This run uses the ASAP7 PDK with modified .lib files. The gates' delay, capacitance and power values were changed, so the results differ from those of the original ASAP7. The other PDK files (.lef, .gds, wire RC) are unchanged.

### config.mk
export PLATFORM = asap7
export DESIGN_NAME = cc_cond_unit_flat
export DESIGN_NICKNAME = d
export VERILOG_FILES = /design/src/rtl/cc_cond_if.sv /design/src/rtl/cc_cond_unit.sv /design/src/flat_wrapper.sv
export SDC_FILE = /design/constraint.sdc
export NUM_CORES = 1
export LEC_CHECK = 0
export ABC_AREA = 1
export BUFFER_PORTS_ARGS = -buffer_cell BUFx2_ASAP7_75t_R
export CAP_MARGIN = 10
export CORE_MARGIN = 2
export CORE_UTILIZATION = 36
export CORNER = WC
export DETAILED_ROUTE_END_ITERATION = 8
export PLACE_DENSITY = 0.83
export RECOVER_POWER = 100
export SYNTH_ARGS = -nofsm -noshare
export SYNTH_HDL_FRONTEND = slang
export SYNTH_SLANG_ARGS = --single-unit
export WC_NLDM_LIB_FILES = /design/modified/asap7sc7p5t_AO_RVT_SS_nldm_211120.lib /design/modified/asap7sc7p5t_INVBUF_RVT_SS_nldm_220122.lib /design/modified/asap7sc7p5t_OA_RVT_SS_nldm_211120.lib /design/modified/asap7sc7p5t_SIMPLE_RVT_SS_nldm_211120.lib /design/modified/asap7sc7p5t_SEQ_RVT_SS_nldm_220123.lib
### constraint.sdc
# times in ps, capacitances in fF
create_clock -name clk -period 400 [get_ports clk]
set_clock_uncertainty 15 [all_clocks]
set_input_delay 60 -clock clk [delete_from_list [all_inputs] [get_ports clk]]
set_output_delay 60 -clock clk [all_outputs]
set_load 5 [all_outputs]
### src/rtl/cc_cond_if.sv
// Bus bundle between the execute-stage datapath and the condition-code unit.
// master drives ALU results and control; slave (the unit) drives flags and Cnd.
interface cc_cond_if #(
  parameter int DATA_W = 64,
  parameter int CNT_W  = 32
);
  logic [DATA_W-1:0] valE_in;
  logic              of_in;
  logic              set_cc;
  logic              cc_hold;
  logic              cond_req;
  logic [3:0]        ifun;
  logic              zf;
  logic              sf;
  logic              of;
  logic              cnd;
  logic              cnd_err;
  logic              cc_valid;
  logic [CNT_W-1:0]  taken_cnt;

  modport master (
    output valE_in, of_in, set_cc, cc_hold, cond_req, ifun,
    input  zf, sf, of, cnd, cnd_err, cc_valid, taken_cnt
  );

  modport slave (
    input  valE_in, of_in, set_cc, cc_hold, cond_req, ifun,
    output zf, sf, of, cnd, cnd_err, cc_valid, taken_cnt
  );
endinterface

### src/rtl/cc_cond_unit.sv
// Condition-code register and jXX/cmovXX evaluator for the execute stage.
// Define CC_STATS_EN to build the saturating taken-condition counter.
module cc_cond_unit #(
  parameter int DATA_W = 64,
  parameter int CNT_W  = 32
) (
  input  logic     clk,
  input  logic     reset,
  cc_cond_if.slave bus
);

  logic zf_q, zf_d;
  logic sf_q, sf_d;
  logic of_q, of_d;
  logic cc_valid_q, cc_valid_d;
  logic cnd_c, cnd_err_c;
  logic lt_c;

  always_comb begin
    zf_d       = zf_q;
    sf_d       = sf_q;
    of_d       = of_q;
    cc_valid_d = cc_valid_q;
    if (bus.set_cc && !bus.cc_hold) begin
      zf_d       = (bus.valE_in == '0);
      sf_d       = bus.valE_in[DATA_W-1];
      of_d       = bus.of_in;
      cc_valid_d = 1'b1;
    end
  end

  always_ff @(posedge clk) begin
    if (reset) begin
      zf_q       <= 1'b1;
      sf_q       <= 1'b0;
      of_q       <= 1'b0;
      cc_valid_q <= 1'b0;
    end else begin
      zf_q       <= zf_d;
      sf_q       <= sf_d;
      of_q       <= of_d;
      cc_valid_q <= cc_valid_d;
    end
  end

  // Evaluated only from stored flags so a same-cycle set_cc sees pre-update values.
  assign lt_c = sf_q ^ of_q;

  always_comb begin
    cnd_c     = 1'b0;
    cnd_err_c = 1'b0;
    if (bus.cond_req) begin
      case (bus.ifun)
        4'd0:    cnd_c = 1'b1;
        4'd1:    cnd_c = lt_c | zf_q;
        4'd2:    cnd_c = lt_c;
        4'd3:    cnd_c = zf_q;
        4'd4:    cnd_c = ~zf_q;
        4'd5:    cnd_c = ~lt_c;
        4'd6:    cnd_c = ~lt_c & ~zf_q;
        default: cnd_err_c = 1'b1;
      endcase
    end
  end

  assign bus.zf       = zf_q;
  assign bus.sf       = sf_q;
  assign bus.of       = of_q;
  assign bus.cc_valid = cc_valid_q;
  assign bus.cnd      = cnd_c;
  assign bus.cnd_err  = cnd_err_c;

`ifdef CC_STATS_EN
  logic [CNT_W-1:0] taken_cnt_q, taken_cnt_d;

  always_comb begin
    taken_cnt_d = taken_cnt_q;
    if (bus.cond_req && cnd_c && (taken_cnt_q != {CNT_W{1'b1}})) begin
      taken_cnt_d = taken_cnt_q + {{(CNT_W-1){1'b0}}, 1'b1};
    end
  end

  always_ff @(posedge clk) begin
    if (reset) begin
      taken_cnt_q <= '0;
    end else begin
      taken_cnt_q <= taken_cnt_d;
    end
  end

  assign bus.taken_cnt = taken_cnt_q;
`else
  assign bus.taken_cnt = '0;
`endif

endmodule

### src/flat_wrapper.sv
// flat-port wrapper written by rule: the top's interface ports become plain ports
module cc_cond_unit_flat 
#(
  parameter int DATA_W = 64,
  parameter int CNT_W  = 32
)
  (clk, reset, bus_valE_in, bus_of_in, bus_set_cc, bus_cc_hold, bus_cond_req, bus_ifun, bus_zf, bus_sf, bus_of, bus_cnd, bus_cnd_err, bus_cc_valid, bus_taken_cnt);
  cc_cond_if #(.DATA_W(DATA_W), .CNT_W(CNT_W)) bus_i ();
  input  logic clk;
  input  logic reset;
  input wire logic [$bits(bus_i.valE_in)-1:0] bus_valE_in;
  input wire logic [$bits(bus_i.of_in)-1:0] bus_of_in;
  input wire logic [$bits(bus_i.set_cc)-1:0] bus_set_cc;
  input wire logic [$bits(bus_i.cc_hold)-1:0] bus_cc_hold;
  input wire logic [$bits(bus_i.cond_req)-1:0] bus_cond_req;
  input wire logic [$bits(bus_i.ifun)-1:0] bus_ifun;
  output wire logic [$bits(bus_i.zf)-1:0] bus_zf;
  output wire logic [$bits(bus_i.sf)-1:0] bus_sf;
  output wire logic [$bits(bus_i.of)-1:0] bus_of;
  output wire logic [$bits(bus_i.cnd)-1:0] bus_cnd;
  output wire logic [$bits(bus_i.cnd_err)-1:0] bus_cnd_err;
  output wire logic [$bits(bus_i.cc_valid)-1:0] bus_cc_valid;
  output wire logic [$bits(bus_i.taken_cnt)-1:0] bus_taken_cnt;
  assign bus_i.valE_in = bus_valE_in;
  assign bus_i.of_in = bus_of_in;
  assign bus_i.set_cc = bus_set_cc;
  assign bus_i.cc_hold = bus_cc_hold;
  assign bus_i.cond_req = bus_cond_req;
  assign bus_i.ifun = bus_ifun;
  assign bus_zf = bus_i.zf;
  assign bus_sf = bus_i.sf;
  assign bus_of = bus_i.of;
  assign bus_cnd = bus_i.cnd;
  assign bus_cnd_err = bus_i.cnd_err;
  assign bus_cc_valid = bus_i.cc_valid;
  assign bus_taken_cnt = bus_i.taken_cnt;
  cc_cond_unit #(.DATA_W(DATA_W), .CNT_W(CNT_W)) u_core (.clk(clk), .reset(reset), .bus(bus_i));
endmodule
### asap7_excerpts/config.mk
# From asap7/config.mk (excerpt)
# A value set with ?= is a default, which the design's own settings replace.
export DONT_USE_CELLS          = *x1p*_ASAP7* *xp*_ASAP7*
export DONT_USE_CELLS          += SDF* ICG*
export IO_PLACER_H             ?= M4
export IO_PLACER_V             ?= M5
export PLACE_DENSITY ?= 0.60
export MIN_ROUTING_LAYER       ?= M2
export MIN_CLK_ROUTING_LAYER   ?= M4
export MAX_ROUTING_LAYER       ?= M7
### asap7_excerpts/tech.lef
# From asap7/lef/asap7_tech_1x_201209.lef (excerpt)
LAYER M1
  TYPE ROUTING ;
  DIRECTION VERTICAL ;
  PITCH 0.036 ;
  WIDTH 0.018 ;
END M1
LAYER M2
  TYPE ROUTING ;
  DIRECTION HORIZONTAL ;
  WIDTH 0.018 ;
  PITCH 0.045 0.036 ;
END M2
LAYER M3
  TYPE ROUTING ;
  DIRECTION VERTICAL ;
  PITCH 0.036 ;
  WIDTH 0.018 ;
END M3
LAYER M4
  TYPE ROUTING ;
  DIRECTION HORIZONTAL ;
  PITCH 0.048 ;
  WIDTH 0.024 ;
END M4
LAYER M5
  TYPE ROUTING ;
  DIRECTION VERTICAL ;
  PITCH 0.048 ;
  WIDTH 0.024 ;
END M5
LAYER M6
  TYPE ROUTING ;
  DIRECTION HORIZONTAL ;
  PITCH 0.064 ;
  WIDTH 0.032 ;
END M6
LAYER M7
  TYPE ROUTING ;
  DIRECTION VERTICAL ;
  PITCH 0.064 ;
  WIDTH 0.032 ;
  TYPE ROUTING ;
  DIRECTION VERTICAL ;
END M7
# From asap7/lef/asap7sc7p5t_28_R_1x_220121a.lef (excerpt)
SITE asap7sc7p5t
  CLASS CORE ;
  SIZE 0.054 BY 0.270 ;
END asap7sc7p5t
### asap7_excerpts/setRC.tcl
# From asap7/setRC.tcl (excerpt)
# Resistance in kohm and capacitance in fF, per um of wire. Final timing uses extracted values instead.
set_layer_rc -layer M2 -resistance 4.62311E-02 -capacitance 1.84542E-01
set_layer_rc -layer M3 -resistance 3.63251E-02 -capacitance 1.53955E-01
set_layer_rc -layer M4 -resistance 2.03083E-02 -capacitance 1.89434E-01
set_layer_rc -layer M5 -resistance 1.93005E-02 -capacitance 1.71593E-01
set_layer_rc -layer M6 -resistance 1.18619E-02 -capacitance 1.76146E-01
set_layer_rc -layer M7 -resistance 1.25311E-02 -capacitance 1.47030E-01
set_wire_rc -signal -resistance 3.23151E-02 -capacitance 1.73323E-01
set_wire_rc -clock -resistance 5.13971E-02 -capacitance 1.44549E-01
### asap7_excerpts/modified/cells.lib
/* modified .lib (not the original values) */
/* Excerpt of the modified library that the flow read. Cells: for some kinds of gate, the type with
   the most instances after synthesis (run 1). It also covers part of the worst setup path after
   synthesis (run 1). Some of that path's arcs have their delay table, with only the index points
   near the path's slews and loads. Further tables are examples, with their first few index points
   only. Units and nominal conditions, the same in each file, are given once. Everything else is
   left out. */
/* /design/modified/asap7sc7p5t_AO_RVT_SS_nldm_211120.lib (modified) */
library (asap7sc7p5t_AO_RVT_SS_nldm_211120) {
  delay_model : table_lookup;
  capacitive_load_unit (1,ff);
  leakage_power_unit : "1pW";
  time_unit : "1ps";
  voltage_unit : "1V";
  input_threshold_pct_fall : 50;
  input_threshold_pct_rise : 50;
  nom_voltage : 0.63;
  output_threshold_pct_fall : 50;
  output_threshold_pct_rise : 50;
  slew_lower_threshold_pct_fall : 10;
  slew_lower_threshold_pct_rise : 10;
  slew_upper_threshold_pct_fall : 90;
  slew_upper_threshold_pct_rise : 90;
  lu_table_template (delay_template_7x7_x1) {
    variable_1 : input_net_transition;
    variable_2 : total_output_net_capacitance;
  }
  cell (AOI211x1_ASAP7_75t_R) {
    area : 0.17496;
    leakage_power () {
      value : 1046.31;
    }
    pin (Y) {
      direction : output;
      function : "(!A1 * !B * !C) + (!A2 * !B * !C)";
      timing () {
        related_pin : "A1";
        timing_sense : negative_unate;
        timing_type : combinational;
        cell_rise (delay_template_7x7_x1) {
          index_1 ("5, 10, 20");
          index_2 ("0.72, 1.44, 2.88");
          values ( \
            "27.8888, 37.6262, 57.019", \
            "29.8653, 39.6105, 59.0169", \
            "33.0066, 42.8127, 62.2309" \
          );
        }
      }
    }
    pin (A1) {
      direction : input;
      capacitance : 0.737909;
    }
    pin (A2) {
      direction : input;
      capacitance : 0.817576;
    }
    pin (B) {
      direction : input;
      capacitance : 0.795513;
    }
    pin (C) {
      direction : input;
      capacitance : 0.877277;
    }
  }
}
/* /design/modified/asap7sc7p5t_INVBUF_RVT_SS_nldm_220122.lib (modified) */
library (asap7sc7p5t_INVBUF_RVT_SS_nldm_211120) {
  lu_table_template (delay_template_7x7_x1) {
    variable_1 : input_net_transition;
    variable_2 : total_output_net_capacitance;
  }
  power_lut_template (power_template_7x7_x1) {
    variable_1 : input_transition_time;
    variable_2 : total_output_net_capacitance;
  }
  cell (BUFx2_ASAP7_75t_R) {
    area : 0.0729;
    leakage_power () {
      value : 1282.41;
    }
    pin (Y) {
      direction : output;
      function : "A";
      timing () {
        related_pin : "A";
        timing_sense : positive_unate;
        timing_type : combinational;
        cell_rise (delay_template_7x7_x1) {
          index_1 ("5, 10, 20");
          index_2 ("1.44, 2.88, 5.76");
          values ( \
            "38.0751, 46.3395, 61.41", \
            "41.0346, 49.3359, 64.2514", \
            "46.6393, 54.8658, 69.9502" \
          );
        }
      }
      internal_power () {
        related_pin : "A";
        rise_power (power_template_7x7_x1) {
          index_1 ("5, 10");
          index_2 ("1.44, 2.88, 5.76");
          values ( \
            "0.12461, 0.130286, 0.134727", \
            "0.122887, 0.128373, 0.132862" \
          );
        }
      }
    }
    pin (A) {
      direction : input;
      capacitance : 0.653385;
    }
  }
  cell (INVx1_ASAP7_75t_R) {
    area : 0.04374;
    leakage_power () {
      value : 410.152;
    }
    pin (Y) {
      direction : output;
      function : "!A";
    }
    pin (A) {
      direction : input;
      capacitance : 0.549828;
    }
  }
  cell (INVx4_ASAP7_75t_R) {
    area : 0.08748;
    pin (Y) {
      direction : output;
      function : "!A";
      timing () {
        related_pin : "A";
        timing_sense : negative_unate;
        timing_type : combinational;
        cell_fall (delay_template_7x7_x1) {
          index_1 ("80, 160");
          index_2 ("5.76, 11.52, 23.04");
          values ( \
            "36.2521, 50.3637, 70.7157", \
            "49.1707, 68.8719, 97.7582" \
          );
        }
      }
    }
    pin (A) {
      direction : input;
      capacitance : 2.06239;
    }
  }
}
/* /design/modified/asap7sc7p5t_OA_RVT_SS_nldm_211120.lib (modified) */
library (asap7sc7p5t_OA_RVT_SS_nldm_211120) {
  lu_table_template (delay_template_7x7_x1) {
    variable_1 : input_net_transition;
    variable_2 : total_output_net_capacitance;
  }
  cell (OA21x2_ASAP7_75t_R) {
    area : 0.10206;
    leakage_power () {
      value : 2121.33;
    }
    pin (Y) {
      direction : output;
      function : "(A1 * B) + (A2 * B)";
      timing () {
        related_pin : "A1";
        timing_sense : positive_unate;
        timing_type : combinational;
        cell_rise (delay_template_7x7_x1) {
          index_1 ("5, 10, 20");
          index_2 ("1.44, 2.88");
          values ( \
            "49.2216, 58.6792", \
            "51.7173, 61.1879", \
            "57.3445, 66.77" \
          );
        }
      }
    }
    pin (A1) {
      direction : input;
      capacitance : 0.610476;
    }
    pin (A2) {
      direction : input;
      capacitance : 0.64608;
    }
    pin (B) {
      direction : input;
      capacitance : 0.632614;
    }
  }
}
/* /design/modified/asap7sc7p5t_SIMPLE_RVT_SS_nldm_211120.lib (modified) */
library (asap7sc7p5t_SIMPLE_RVT_SS_nldm_211120) {
  lu_table_template (delay_template_7x7_x1) {
    variable_1 : input_net_transition;
    variable_2 : total_output_net_capacitance;
  }
  power_lut_template (power_template_7x7_x1) {
    variable_1 : input_transition_time;
    variable_2 : total_output_net_capacitance;
  }
  cell (AND2x2_ASAP7_75t_R) {
    area : 0.08748;
    leakage_power () {
      value : 1355.08;
    }
    pin (Y) {
      direction : output;
      function : "(A * B)";
    }
    pin (A) {
      direction : input;
      capacitance : 0.460921;
    }
    pin (B) {
      direction : input;
      capacitance : 0.5051;
    }
  }
  cell (AND3x4_ASAP7_75t_R) {
    area : 0.20412;
    pin (Y) {
      direction : output;
      function : "(A * B * C)";
      timing () {
        related_pin : "A";
        timing_sense : positive_unate;
        timing_type : combinational;
        cell_rise (delay_template_7x7_x1) {
          index_1 ("20, 40, 80");
          index_2 ("2.88, 5.76");
          values ( \
            "52.1027, 60.5079", \
            "60.1362, 68.5819", \
            "72.9942, 81.4656" \
          );
        }
      }
    }
    pin (A) {
      direction : input;
      capacitance : 0.957541;
    }
    pin (B) {
      direction : input;
      capacitance : 0.914269;
    }
    pin (C) {
      direction : input;
      capacitance : 0.947086;
    }
  }
  cell (NAND2x1_ASAP7_75t_R) {
    area : 0.08748;
    leakage_power () {
      value : 652.736;
    }
    pin (Y) {
      direction : output;
      function : "(!A) + (!B)";
      timing () {
        related_pin : "A";
        timing_sense : negative_unate;
        timing_type : combinational;
        cell_rise (delay_template_7x7_x1) {
          index_1 ("5, 10, 20");
          index_2 ("0.72, 1.44, 2.88");
          values ( \
            "13.8885, 18.2924, 26.9145", \
            "15.414, 19.8557, 28.5137", \
            "18.6964, 23.1111, 31.7693" \
          );
        }
      }
      timing () {
        related_pin : "B";
        timing_sense : negative_unate;
        timing_type : combinational;
        cell_rise (delay_template_7x7_x1) {
          index_1 ("40, 80");
          index_2 ("1.44, 2.88");
          values ( \
            "27.0367, 36.0847", \
            "36.1672, 48.4155" \
          );
        }
        cell_fall (delay_template_7x7_x1) {
          index_1 ("20, 40, 80");
          index_2 ("0.72, 1.44, 2.88");
          values ( \
            "12.5601, 15.9355, 21.7789", \
            "16.2124, 20.8476, 28.1445", \
            "20.7531, 27.1114, 37.2014" \
          );
        }
      }
      internal_power () {
        related_pin : "B";
        rise_power (power_template_7x7_x1) {
          index_1 ("5, 10, 20");
          index_2 ("0.72, 1.44, 2.88");
          values ( \
            "0.133157, 0.137322, 0.140352", \
            "0.127688, 0.132904, 0.136516", \
            "0.123442, 0.126255, 0.131521" \
          );
        }
      }
    }
    pin (A) {
      direction : input;
      capacitance : 1.15612;
    }
    pin (B) {
      direction : input;
      capacitance : 1.15556;
    }
  }
  cell (NOR2x1_ASAP7_75t_R) {
    area : 0.08748;
    leakage_power () {
      value : 1176.7;
    }
    pin (Y) {
      direction : output;
      function : "(!A * !B)";
      internal_power () {
        related_pin : "B";
        rise_power (power_template_7x7_x1) {
          index_1 ("5, 10");
          index_2 ("0.72, 1.44");
          values ( \
            "0.127135, 0.128985", \
            "0.123726, 0.125945" \
          );
        }
      }
    }
    pin (A) {
      direction : input;
      capacitance : 0.799174;
    }
    pin (B) {
      direction : input;
      capacitance : 0.812306;
    }
  }
  cell (NOR2x2_ASAP7_75t_R) {
    area : 0.1458;
    pin (Y) {
      direction : output;
      function : "(!A * !B)";
      timing () {
        related_pin : "B";
        timing_sense : negative_unate;
        timing_type : combinational;
        cell_fall (delay_template_7x7_x1) {
          index_1 ("20, 40");
          index_2 ("2.88, 5.76");
          values ( \
            "16.8991, 23.1038", \
            "22.6117, 29.6663" \
          );
        }
      }
    }
    pin (A) {
      direction : input;
      capacitance : 1.53861;
    }
    pin (B) {
      direction : input;
      capacitance : 1.63814;
    }
  }
  cell (TIELOx1_ASAP7_75t_R) {
    area : 0.04374;
    leakage_power () {
      value : 0.947412;
    }
    pin (L) {
      direction : output;
      function : "0";
    }
  }
  cell (XNOR2x2_ASAP7_75t_R) {
    area : 0.16038;
    leakage_power () {
      value : 2295.97;
    }
    pin (Y) {
      direction : output;
      function : "(A * B) + (!A * !B)";
      timing () {
        related_pin : "A";
        timing_sense : positive_unate;
        timing_type : combinational;
        when : "B";
        cell_rise (delay_template_7x7_x1) {
          index_1 ("5, 10, 20");
          index_2 ("1.44, 2.88, 5.76");
          values ( \
            "46.083, 54.5877, 69.2822", \
            "47.9955, 56.5032, 71.1991", \
            "51.7649, 60.2569, 74.9575" \
          );
        }
      }
    }
    pin (A) {
      direction : input;
      capacitance : 0.902191;
    }
    pin (B) {
      direction : input;
      capacitance : 0.858791;
    }
  }
}
/* /design/modified/asap7sc7p5t_SEQ_RVT_SS_nldm_220123.lib (modified) */
library (asap7sc7p5t_SEQ_RVT_SS_nldm_220123) {
  lu_table_template (delay_template_7x7) {
    variable_1 : input_net_transition;
    variable_2 : total_output_net_capacitance;
  }
  cell (DFFHQNx1_ASAP7_75t_R) {
    area : 0.2916;
    leakage_power () {
      value : 2833.42;
    }
    pin (QN) {
      direction : output;
      function : "IQN";
      timing () {
        related_pin : "CLK";
        timing_sense : non_unate;
        timing_type : rising_edge;
        cell_rise (delay_template_7x7) {
          index_1 ("5, 10, 20");
          index_2 ("2.88, 5.76");
          values ( \
            "131.789, 163.034", \
            "134.465, 165.704", \
            "139.897, 171.149" \
          );
        }
      }
    }
    pin (CLK) {
      direction : input;
      capacitance : 0.41984;
    }
    pin (D) {
      direction : input;
      capacitance : 0.493242;
    }
    ff (IQN,IQNN) {
      clocked_on : "CLK";
      next_state : "!D";
    }
  }
}
The following results are with the modified .lib, not the original.
The excerpt's cells in the synthesized netlist (run 1)
{ "synth_cell_usage": {"columns": ["cell", "n", "area_um2"], "rows": [
  ["NOR2x1", 47, 4.112],
  ["BUFx2", 32, 2.333],
  ["NAND2x1", 23, 2.012],
  ["INVx1", 9, 0.394],
  ["DFFHQNx1", 4, 1.166],
  ["AND2x2", 3, 0.262],
  ["AOI211x1", 2, 0.350],
  ["OA21x2", 2, 0.204],
  ["AND3x4", 1, 0.204],
  ["XNOR2x2", 1, 0.160],
  ["NOR2x2", 1, 0.146],
  ["INVx4", 1, 0.087],
  ["TIELOx1", 1, 0.044],
  ["types not in the excerpt (5)", 6, 0.700],
  ["all cells", 133, 12.174]
]} }

Cell delays on the worst setup path before layout (run 1)
OpenSTA, ideal clock, no wires.
{ "synth_launch": {"path_kind": "register -> output", "launch_clock_arrival_ps": 0.0} }
{ "synth_path_arcs": {"columns": ["cell", "arc", "edge_in_out", "input_transition_ps", "fanout", "output_load_fF", "arc_delay_ps", "out_arrival_ps"], "rows": [
  ["DFFHQNx1", "CLK->QN", "rise->rise", 0.0, 3, 3.48, 135.7, 135.7],
  ["INVx4", "A->Y", "rise->fall", 99.0, 2, 6.16, 40.4, 176.1],
  ["NAND2x1", "B->Y", "fall->rise", 43.8, 2, 1.47, 28.1, 204.2],
  ["AND3x4", "A->Y", "rise->rise", 31.7, 1, 1.16, 51.7, 255.9],
  ["NAND2x1", "B->Y", "rise->fall", 20.9, 1, 1.12, 14.6, 270.5],
  ["NAND2x1", "A->Y", "fall->rise", 16.8, 1, 1.64, 23.3, 293.8],
  ["NOR2x2", "B->Y", "rise->fall", 31.6, 1, 5.00, 25.1, 318.9]
]} }
{ "synth_capture": {"arrival_ps": 318.9, "t_required_ps": 325.0, "setup_slack_ps": 6.1} }

The following results are with the modified .lib, not the original.
==> results of run 1 <==
power breakdown:
part	switching, W	internal, W
clock	0.00000392	0.00000529
combinational	0.0000198	0.0000123
sequential	0.000000434	0.00000804
worst register-to-register path, stage by stage (launching register included):
cell and delay [ps]:
DFFHQNx1_ASAP7_75t_R 128, BUFx3_ASAP7_75t_R 69, BUFx6f_ASAP7_75t_R 47, BUFx2_ASAP7_75t_R 49
AOI211x1_ASAP7_75t_R 31
metrics by stage:
stage	hold WS, ps	setup TNS [ps]	instances
CTS	13.63	-183.3	261
global placement	86.54	-23.85	255
detailed placement	87.90	-27.40	255
finish	13.49	-218.6	262
global route	14.63	-274.1	262
floorplan	35.03	0	164
area by class of cell:
cell class	instances	area, um^2	share of cell area
Timing Repair Buffer	87	6.678	0.3451
Tap cell	40	1.166	0.06029
Multi-Input combinational cell	85	8.150	0.4213
Inverter	11	0.5686	0.02939
Sequential cell	4	1.166	0.06029
Tie cell	32	1.400	0.07234
Clock buffer	3	0.2187	0.01130
worst max path at each step:
stage / startpoint / endpoint / slack [ps] / cells past startpoint
4_1_cts: u_core.bus.of$_SDFFE_PP0P_ / bus_cnd / -103 / 6
2_1_floorplan: u_core.bus.zf$_SDFFE_PP1P_ / bus_cnd / 6 / 6
5_1_grt: u_core.bus.of$_SDFFE_PP0P_ / bus_cnd / -118 / 6
3_5_place_dp: u_core.bus.zf$_SDFFE_PP1P_ / bus_cnd / -26 / 7
6_report: u_core.bus.of$_SDFFE_PP0P_ / bus_cnd / -102 / 6
3_3_place_gp: u_core.bus.zf$_SDFFE_PP1P_ / bus_cnd / -22 / 7
metal layers:
layer	up-vias	part of all wire	global-route usage
M5	0	0.17	0.05321
M4	71	0.19	0.05440
M1	512	-	-
M6	0	0	0
M3	133	0.35	0.08367
M2	480	0.29	0.06703
M7	-	0	0
placed cells by master (no fill, tap or decap), types with 2 or more instances in the layout:
cell type             instances
BUFx6f_ASAP7_75t_R            4
BUFx2_ASAP7_75t_R            83
NOR2x1_ASAP7_75t_R           47
NAND2x1_ASAP7_75t_R          22
INVx1_ASAP7_75t_R             8
OA21x2_ASAP7_75t_R            2
TIELOx1_ASAP7_75t_R          32
AO21x1_ASAP7_75t_R            2
AND2x2_ASAP7_75t_R            3
DFFHQNx1_ASAP7_75t_R          4
AOI211x1_ASAP7_75t_R          2
BUFx3_ASAP7_75t_R             3
NAND2x2_ASAP7_75t_R           2
logic make-up after synthesis:
group | Yosys count | synth area share
compound gates | 6 | 0.05988
simple gates | 78 | 0.5916
xor+xnor | 1 | 0.01317
other cells | 1 | 0.003593
flops | 4 | 0.09581
buf+inv | 43 | 0.2359
what timing repair did:
item | in CTS | in global routing
resized for setup | 11 | 5
setup buffers | 1 | 1
pin swaps | 4 | 1
endpoints found under the hold margin | 2 | 0
hold buffers | 2 | 0
gates cloned | 0 | 0
endpoints found under the setup margin | 5 | 5
state kept, by name, summed over array words and instances, names as in the netlist:
| signal | flops |
|---|---|
| u_core.bus.of | 1 |
| u_core.bus.zf | 1 |
| u_core.bus.sf | 1 |
| u_core.bus.cc_valid | 1 |
==> reports/metrics.yaml, run 1 <==
run_status: "complete, but fails checks"
violations: "negative setup slack"
drt-m2-wl_um: 120
placed_cell_area_um2: 18.41
detail_route.vias_per_cell: 4.565
cpPeakStageDelay_ps: 126
global_route.usage.total: 0.05081
power_leakage_nw: 145.4
vias: 1196
worst_path_dominant_cell_family: "flip-flops"
routed-wl-m4_um: 81
ir_drop_v: 0.001501
placement.setup.worst_slack_ps: -25.86
cts.reportedPaths.clkPinSlew_ps: 25
critical_path_arrival_ps: 427
tritoncts_sink_count: 4
final-hold-violation-count: 0
setup_repair_after_global_routing_missed_its_margin: "true"
antennaDiodeCount: 0
maxCapViolations: 0
drive_gt1_frac: 0.4640
portBuffers: 79
hold_end: "u_core.bus.sf$_SDFFE_PP0P_"
top_cells_by_instance_count_after_synthesis: "NOR2x1_ASAP7_75t_R, BUFx2_ASAP7_75t_R, NAND2x1_ASAP7_75t_R"
finalCritPeriodShare: 1.256
area_delta_synth_final_pct: 58.93
synth.ff_latch_count: 4
synth_most_common_cell: "NOR2x1_ASAP7_75t_R"
antenna_violating_nets_post_route: 0
tightestPinTransition_ps: 85.86
starting_density_of_the_core: 0.3939
finalCriticalPeriod_ps: 502.4
synth_top_area_cell: "NOR2x1_ASAP7_75t_R"
drcViolationCount: 0
via_count_of_the_first_global_routing_pass: 1234
maximum_number_of_pins_on_one_net_before_global_route_repair: 6
syn-cell-area_um2: 12.17
yosys.area.top_type_share: 0.3377
ctsLongestPathBuffers: 2
worstPathCellList: "XNOR2x2, NOR2x1, NOR2x1, NOR2x1, NOR2x2, BUFx6f"
io_pins: 112
final.fill_count: 197
max_freq_mhz: 1991
syn_avg_cell_area_um2: 0.09153
clk_latency_ps: 87
crit_fanout: 2
ff2ff_path_depth: 4
globalRouteOverflowTotal: 0
timing.reg2reg.setup_slack_ps: 29
die_height_um: 9.815
critical_path_required_ps: 325
timing.rr.start: "u_core.bus.sf$_SDFFE_PP0P_"
cts_tree: "built"
gp_congestion: 0.4989
setup_viol_count_final: 4
m3_wire_length_um: 145
netlist_top_cells_area: "NOR2x1_ASAP7_75t_R, BUFx2_ASAP7_75t_R, NAND2x1_ASAP7_75t_R"
wire_per_inst_um: 1.595
fin_util: 0.6259
drt_pre_antenna_iters: 2
dieWidth_um: 9.815
die-area_um2: 96.33
sum_of_internal_switching_and_leakage_power_w: 0.00004993
postSynthCellCount: 133
synth-seq-area-share: 0.09581
worst-path-buf-inv: 1
power-per-cell-area_nw_per_um2: 2581
max_stage_delay_cell_worst_path: "DFFHQNx1_ASAP7_75t_R"
hold_depth: 3
core.rowCount: 20
min-delay-path-class: "input pin to flip-flop"
post-route-worst-setup-slack_ps: -102.4
cts_inserted_buffers: 3
timing.max_slew.rel_slack: 0.7317
worst-setup-path-type: "flip-flop to output pin"
fin_area_um2: 19.35
async_set_reset_flop_share_out_of_synthesis: 0
wl_um: 418
setup.worst_path.end_class: "output pin"
clockRootBuffer: "BUFx2_ASAP7_75t_R"
yosys_most_used_dff: "DFFHQNx1_ASAP7_75t_R"
design.core.area_um2: 30.91
reg2reg_to: "u_core.bus.sf$_SDFFE_PP0P_"
synth_cell_types: 18
final_nets: 298
h_tree_lvl_count: 1
hp-start: "bus_valE_in[63]"
drc_violation_total_after_the_first_tritonroute_iteration: 2
grt_first_pass_wirelength_um: 611
place.detailed.hpwl_um: 410.8
drv_slew: 0
worst_setup_path_start_kind: "flip-flop"
worst_path_most_repeated_cell: "NOR2x1_ASAP7_75t_R"
yosys_warn_count: 1
Power figures use the tool's default switching activity.
==> inputs of run 2 (changes only) <==
--- a/config.mk
+++ b/config.mk
@@ -14,6 +14,7 @@
 export DETAILED_ROUTE_END_ITERATION = 8
 export PLACE_DENSITY = 0.83
 export RECOVER_POWER = 100
+export SETUP_SLACK_MARGIN = 20.0
 export SYNTH_ARGS = -nofsm -noshare
 export SYNTH_HDL_FRONTEND = slang
 export SYNTH_SLANG_ARGS = --single-unit
The following results are with the modified .lib, not the original.
==> reports/metrics.yaml, run 2 (same netlist as run 1, synthesis figures left out) <==
cts_inserted_buffers: 3
cts_tree: "built"
die_height_um: 9.815
critical_path_arrival_ps: 432
violations: "negative setup slack"
final-hold-violation-count: 0
drcViolationCount: 0
min-delay-path-class: "input pin to flip-flop"
layout_common_cells: "BUFx2_ASAP7_75t_R, NOR2x1_ASAP7_75t_R, TIELOx1_ASAP7_75t_R, NAND2x1_ASAP7_75t_R"
portBuffers: 79
maximum_number_of_pins_on_one_net_before_global_route_repair: 6
setup_repair_after_global_routing_missed_its_margin: "true"
crit_fanout: 2
timing.reg2reg.setup_slack_ps: 29
setup.worst_path.end_class: "output pin"
clockRootBuffer: "BUFx2_ASAP7_75t_R"
placed_cell_area_um2: 18.55
drive_gt1_frac: 0.4779
tightestPinTransition_ps: 86.87
sum_of_internal_switching_and_leakage_power_w: 0.00005127
detail_route.vias_per_cell: 4.665
globalRoutem4Util: 0.05233
ir_drop_v: 0.001615
globalRouteOverflowTotal: 0
grt_first_pass_wirelength_um: 637
core.rowCount: 20
setup_tns_ps: -290.5
clk_latency_ps: 88
gp_congestion: 0.5102
finalCriticalPeriod_ps: 507.4
wl_um: 427
post-place-cells: 256
maxCapViolations: 0
grt_most_used_layer: "M3"
cts.reportedPaths.clkPinSlew_ps: 25
dieWidth_um: 9.815
drv_slew: 0
grt.m2_usage: 0.08000
run_status: "complete, but fails checks"
design.core.area_um2: 30.91
final-instance-count-excl-fill: 266
h_tree_lvl_count: 1
antenna_violating_nets_post_route: 0
die-area_um2: 96.33
grt_use_m3: 0.08399
final_nets: 302
ctsLongestPathBuffers: 2
global_route.usage.total: 0.05352
io_pins: 112
mostFrequentLayoutCell: "BUFx2_ASAP7_75t_R"
drt_pre_antenna_iters: 2
place.detailed.hpwl_um: 412.8
wire_per_inst_um: 1.605
finalCritPeriodShare: 1.268
drc_violation_total_after_the_first_tritonroute_iteration: 2
antennaDiodeCount: 0
timing.max_slew.rel_slack: 0.7285
worst-setup-path-type: "flip-flop to output pin"
vias: 1241
via_count_of_the_first_global_routing_pass: 1274
setup_viol_count_final: 4
power-per-cell-area_nw_per_um2: 2574
worst_setup_path_start_kind: "flip-flop"
starting_density_of_the_core: 0.3939
tritoncts_sink_count: 4
max_freq_mhz: 1971
critical_path_required_ps: 325
post-route-worst-setup-slack_ps: -107.4
area_delta_synth_final_pct: 63.60
power_leakage_nw: 154.4
fin_util: 0.6443
final.fill_count: 206
fin_area_um2: 19.92
==> run 2: cell types whose count changed in the layout (fill, tap and decap cells not counted) <==
cell                change
BUFx6f_ASAP7_75t_R      +3
BUFx2_ASAP7_75t_R       +2
AND2x2_ASAP7_75t_R      -1
AND2x4_ASAP7_75t_R      +1
BUFx3_ASAP7_75t_R       -1
INVx1_ASAP7_75t_R       -1
INVx2_ASAP7_75t_R       +1
==> run 2: worst paths after layout <==
check / startpoint / end / cells past startpoint
worst min-delay path: bus_valE_in[63] / u_core.bus.sf$_SDFFE_PP0P_ / 3
worst min register to register: u_core.bus.cc_valid$_SDFFE_PP0P_ / u_core.bus.cc_valid$_SDFFE_PP0P_ / 3
worst max register to register: u_core.bus.sf$_SDFFE_PP0P_ / u_core.bus.sf$_SDFFE_PP0P_ / 4
worst max-delay path: u_core.bus.of$_SDFFE_PP0P_ / bus_cnd / 6
==> run 2: timing repair <==
item                       CTS  global route
hold endpoints to repair     2             0
setup buffers                3             4
hold buffers                 2             0
pin swaps                    5             5
setup endpoints to repair    6             6
resized for setup           17            13
==> run 2: area by class of cell <==
cell class,instances,area [um^2],area share
Tap cell,40,1.166,0.05857
Inverter,11,0.5832,0.02928
Timing Repair Buffer,91,7.173,0.3602
Multi-Input combinational cell,85,8.209,0.4122
Tie cell,32,1.400,0.07028
Clock buffer,3,0.2187,0.01098
Sequential cell,4,1.166,0.05857
==> run 2: layer usage <==
| layer | vias up | routed length, um |
|---|---|---|
| M1 | 520 | - |
| M7 | - | 0 |
| M6 | 0 | 0 |
| M5 | 0 | 73 |
| M2 | 523 | 134 |
| M3 | 135 | 141 |
| M4 | 63 | 77 |
==> run 2: through the flow <==
stage | setup WS (ps) | hold WS, ps
global route | -121.1 | 16.33
floorplan | 10.82 | 35.03
CTS | -102.5 | 14.48
detailed placement | -22.03 | 86.67
global placement | -19.43 | 86.93
finish | -107.4 | 13.75
==> run 2: where the power goes <==
part	total, W	internal [W]	switching [W]	leakage, nW
Clock	0.00000925	0.00000529	0.00000396	1.92
Combinational	0.0000335	0.0000133	0.0000201	142
Sequential	0.00000850	0.00000804	0.000000454	10.5
Total	0.0000513	0.0000266	0.0000245	154
==> run 2: worst max-delay path, cell delays in order, from the launching register on <==
cell                  delay [ps]
DFFHQNx1_ASAP7_75t_R         130
XNOR2x2_ASAP7_75t_R          100
NOR2x1_ASAP7_75t_R            18
NOR2x1_ASAP7_75t_R            15
NOR2x1_ASAP7_75t_R            18
NOR2x2_ASAP7_75t_R            17
BUFx6f_ASAP7_75t_R            47
==> inputs of run 3 (changes only) <==
==> constraint.sdc (replaced) <==
# times in ps, capacitances in fF
create_clock -name clk -period 470 [get_ports clk]
set_clock_uncertainty 15 [all_clocks]
set_input_delay 70.5 -clock clk [delete_from_list [all_inputs] [get_ports clk]]
set_output_delay 70.5 -clock clk [all_outputs]
set_load 5 [all_outputs]
The following results are with the modified .lib, not the original.
==> reports/metrics.yaml, run 3 (same netlist as run 1, synthesis figures left out) <==
power-per-cell-area_nw_per_um2: 2192
wire_per_inst_um: 1.616
drc_violation_total_after_the_first_tritonroute_iteration: 0
cts_inserted_buffers: 3
sequential_power_share: 0.175
drive_gt1_frac: 0.4541
setup_viol_count_final: 1
clockRootBuffer: "BUFx2_ASAP7_75t_R"
run_status: "complete, but fails checks"
die-area_um2: 96.33
cts.reportedPaths.clkPinSlew_ps: 24
drcViolationCount: 0
crit_fanout: 2
tightestPinTransition_ps: 85.40
critical_path_required_ps: 385
drv_slew: 0
cts_tree: "built"
drt_pre_antenna_iters: 1
maximum_number_of_pins_on_one_net_before_global_route_repair: 6
clk_latency_ps: 87
starting_density_of_the_core: 0.3939
final-hold-violation-count: 0
ctsLongestPathBuffers: 2
dieWidth_um: 9.815
comb_pwr_share: 0.637
worst-setup-path-type: "flip-flop to output pin"
hp-start: "bus_of_in"
timing.reg2reg.setup_slack_ps: 120
grt_first_pass_wirelength_um: 607
detail_route.vias_per_cell: 4.686
worstPathCellList: "XNOR2x2, NOR2x1, NOR2x1, NOR2x1, NOR2x2, BUFx6f"
via_count_of_the_first_global_routing_pass: 1199
clock_power_share: 0.187
setup_repair_after_global_routing_missed_its_margin: "true"
setup.worst_path.end_class: "output pin"
place.detailed.hpwl_um: 414
power_leakage_nw: 136.1
p_int_w: 0.00002095
placement.setup.worst_slack_ps: 20.29
worst_setup_path_start_kind: "flip-flop"
globalRouteOverflowTotal: 0
ir_drop_v: 0.001404
post-route-worst-setup-slack_ps: -44.08
timing.rr.start: "u_core.bus.zf$_SDFFE_PP1P_"
finalCritPeriodShare: 1.094
worst_setup_path_startpoint: "u_core.bus.of$_SDFFE_PP0P_"
vias: 1209
critical_path_arrival_ps: 429
gp_congestion: 0.4989
design.core.area_um2: 30.91
timing.max_slew.rel_slack: 0.7331
max_stage_delay_cell_worst_path: "DFFHQNx1_ASAP7_75t_R"
sw_frac_of_total: 0.4883
violations: "negative setup slack"
portBuffers: 79
global_route.usage.total: 0.05123
die_height_um: 9.815
final_nets: 294
worst_path_most_repeated_cell: "NOR2x1_ASAP7_75t_R"
tritoncts_sink_count: 4
io_pins: 112
layout_common_cells: "BUFx2_ASAP7_75t_R, NOR2x1_ASAP7_75t_R, TIELOx1_ASAP7_75t_R, NAND2x1_ASAP7_75t_R, INVx1_ASAP7_75t_R"
cpPeakStageDelay_ps: 127
antennaDiodeCount: 0
setup_tns_ps: -44.08
p_switching_w: 0.00002013
maxCapViolations: 0
min-delay-path-class: "input pin to flip-flop"
area_delta_synth_final_pct: 54.49
h_tree_lvl_count: 1
finalCriticalPeriod_ps: 514.1
max_freq_mhz: 1945
core.rowCount: 20
wl_um: 417
antenna_violating_nets_post_route: 0
mostFrequentLayoutCell: "BUFx2_ASAP7_75t_R"
[run 3: worst max-delay path: cells and delay by family (launching register included)]
| family | cells | cell delay, ps |
|---|---|---|
| buffers and inverters | 1 | 47 |
| XOR/XNOR | 1 | 98 |
| flip-flops | 1 | 127 |
| AND/OR/NAND/NOR | 4 | 68 |
[run 3: final cells by class]
class	count	area [um^2]
tie	32	1.400
clock buffer	3	0.2187
timing repair buffer	83	6.153
tap	40	1.166
sequential	4	1.166
fill	208	12.10
inverter	11	0.5540
multi-input combinational	85	8.150
[run 3: metrics by stage]
stage | hold slack, ps | util | instance area [um^2] | total power, W | std cells
final | 13.05 | 0.6085 | 18.81 | 0.00004122 | 258
after global routing | 13.58 | 0.6085 | 18.81 | 0.00004314 | 258
after CTS | 2.660 | 0.6038 | 18.66 | 0.00004082 | 257
after detailed placement | 101.3 | 0.5887 | 18.20 | 0.00003267 | 252
after global placement | 99.14 | 0.5887 | 18.20 | 0.00003239 | 252
after floorplan | 45.53 | - | 13.53 | 0.00002614 | 164
[run 3: power groups by stage]
stage	combinational (W)	sequential, W	clock, W
after global placement	0.0000249	0.00000747	0
after global routing	0.0000275	0.00000724	0.00000835
after CTS	0.0000258	0.00000722	0.00000776
after detailed placement	0.0000252	0.00000751	0
after floorplan	0.0000186	0.00000749	0
final	0.0000263	0.00000722	0.00000773
[run 3: per-layer routing]
metal  up-vias  part of all wire  routed length (um)  global-route usage
M7           -                 0                   0                   0
M6           0                 0                   0                   0
M5           2              0.18                  76             0.05659
M4          76              0.21                  86             0.05689
M3         129              0.33                 139             0.08211
M2         498              0.28                 115             0.06595
M1         504                 -                   -                   -
[run 3: worst paths after layout]
check        depth (start not counted)                               end
min reg2reg                          2  u_core.bus.cc_valid$_SDFFE_PP0P_
max reg2reg                          3        u_core.bus.zf$_SDFFE_PP1P_
min                                  3        u_core.bus.of$_SDFFE_PP0P_
max                                  6                           bus_cnd
[run 3: timing repair]
action / 4_1_cts / 5_1_grt
setup endpoints to repair: 2 / 3
hold buffers: 0 / 1
resized for setup: 5 / 4
hold endpoints to repair: 0 / 1
pin swaps: 1 / 1
setup buffers: 2 / 0
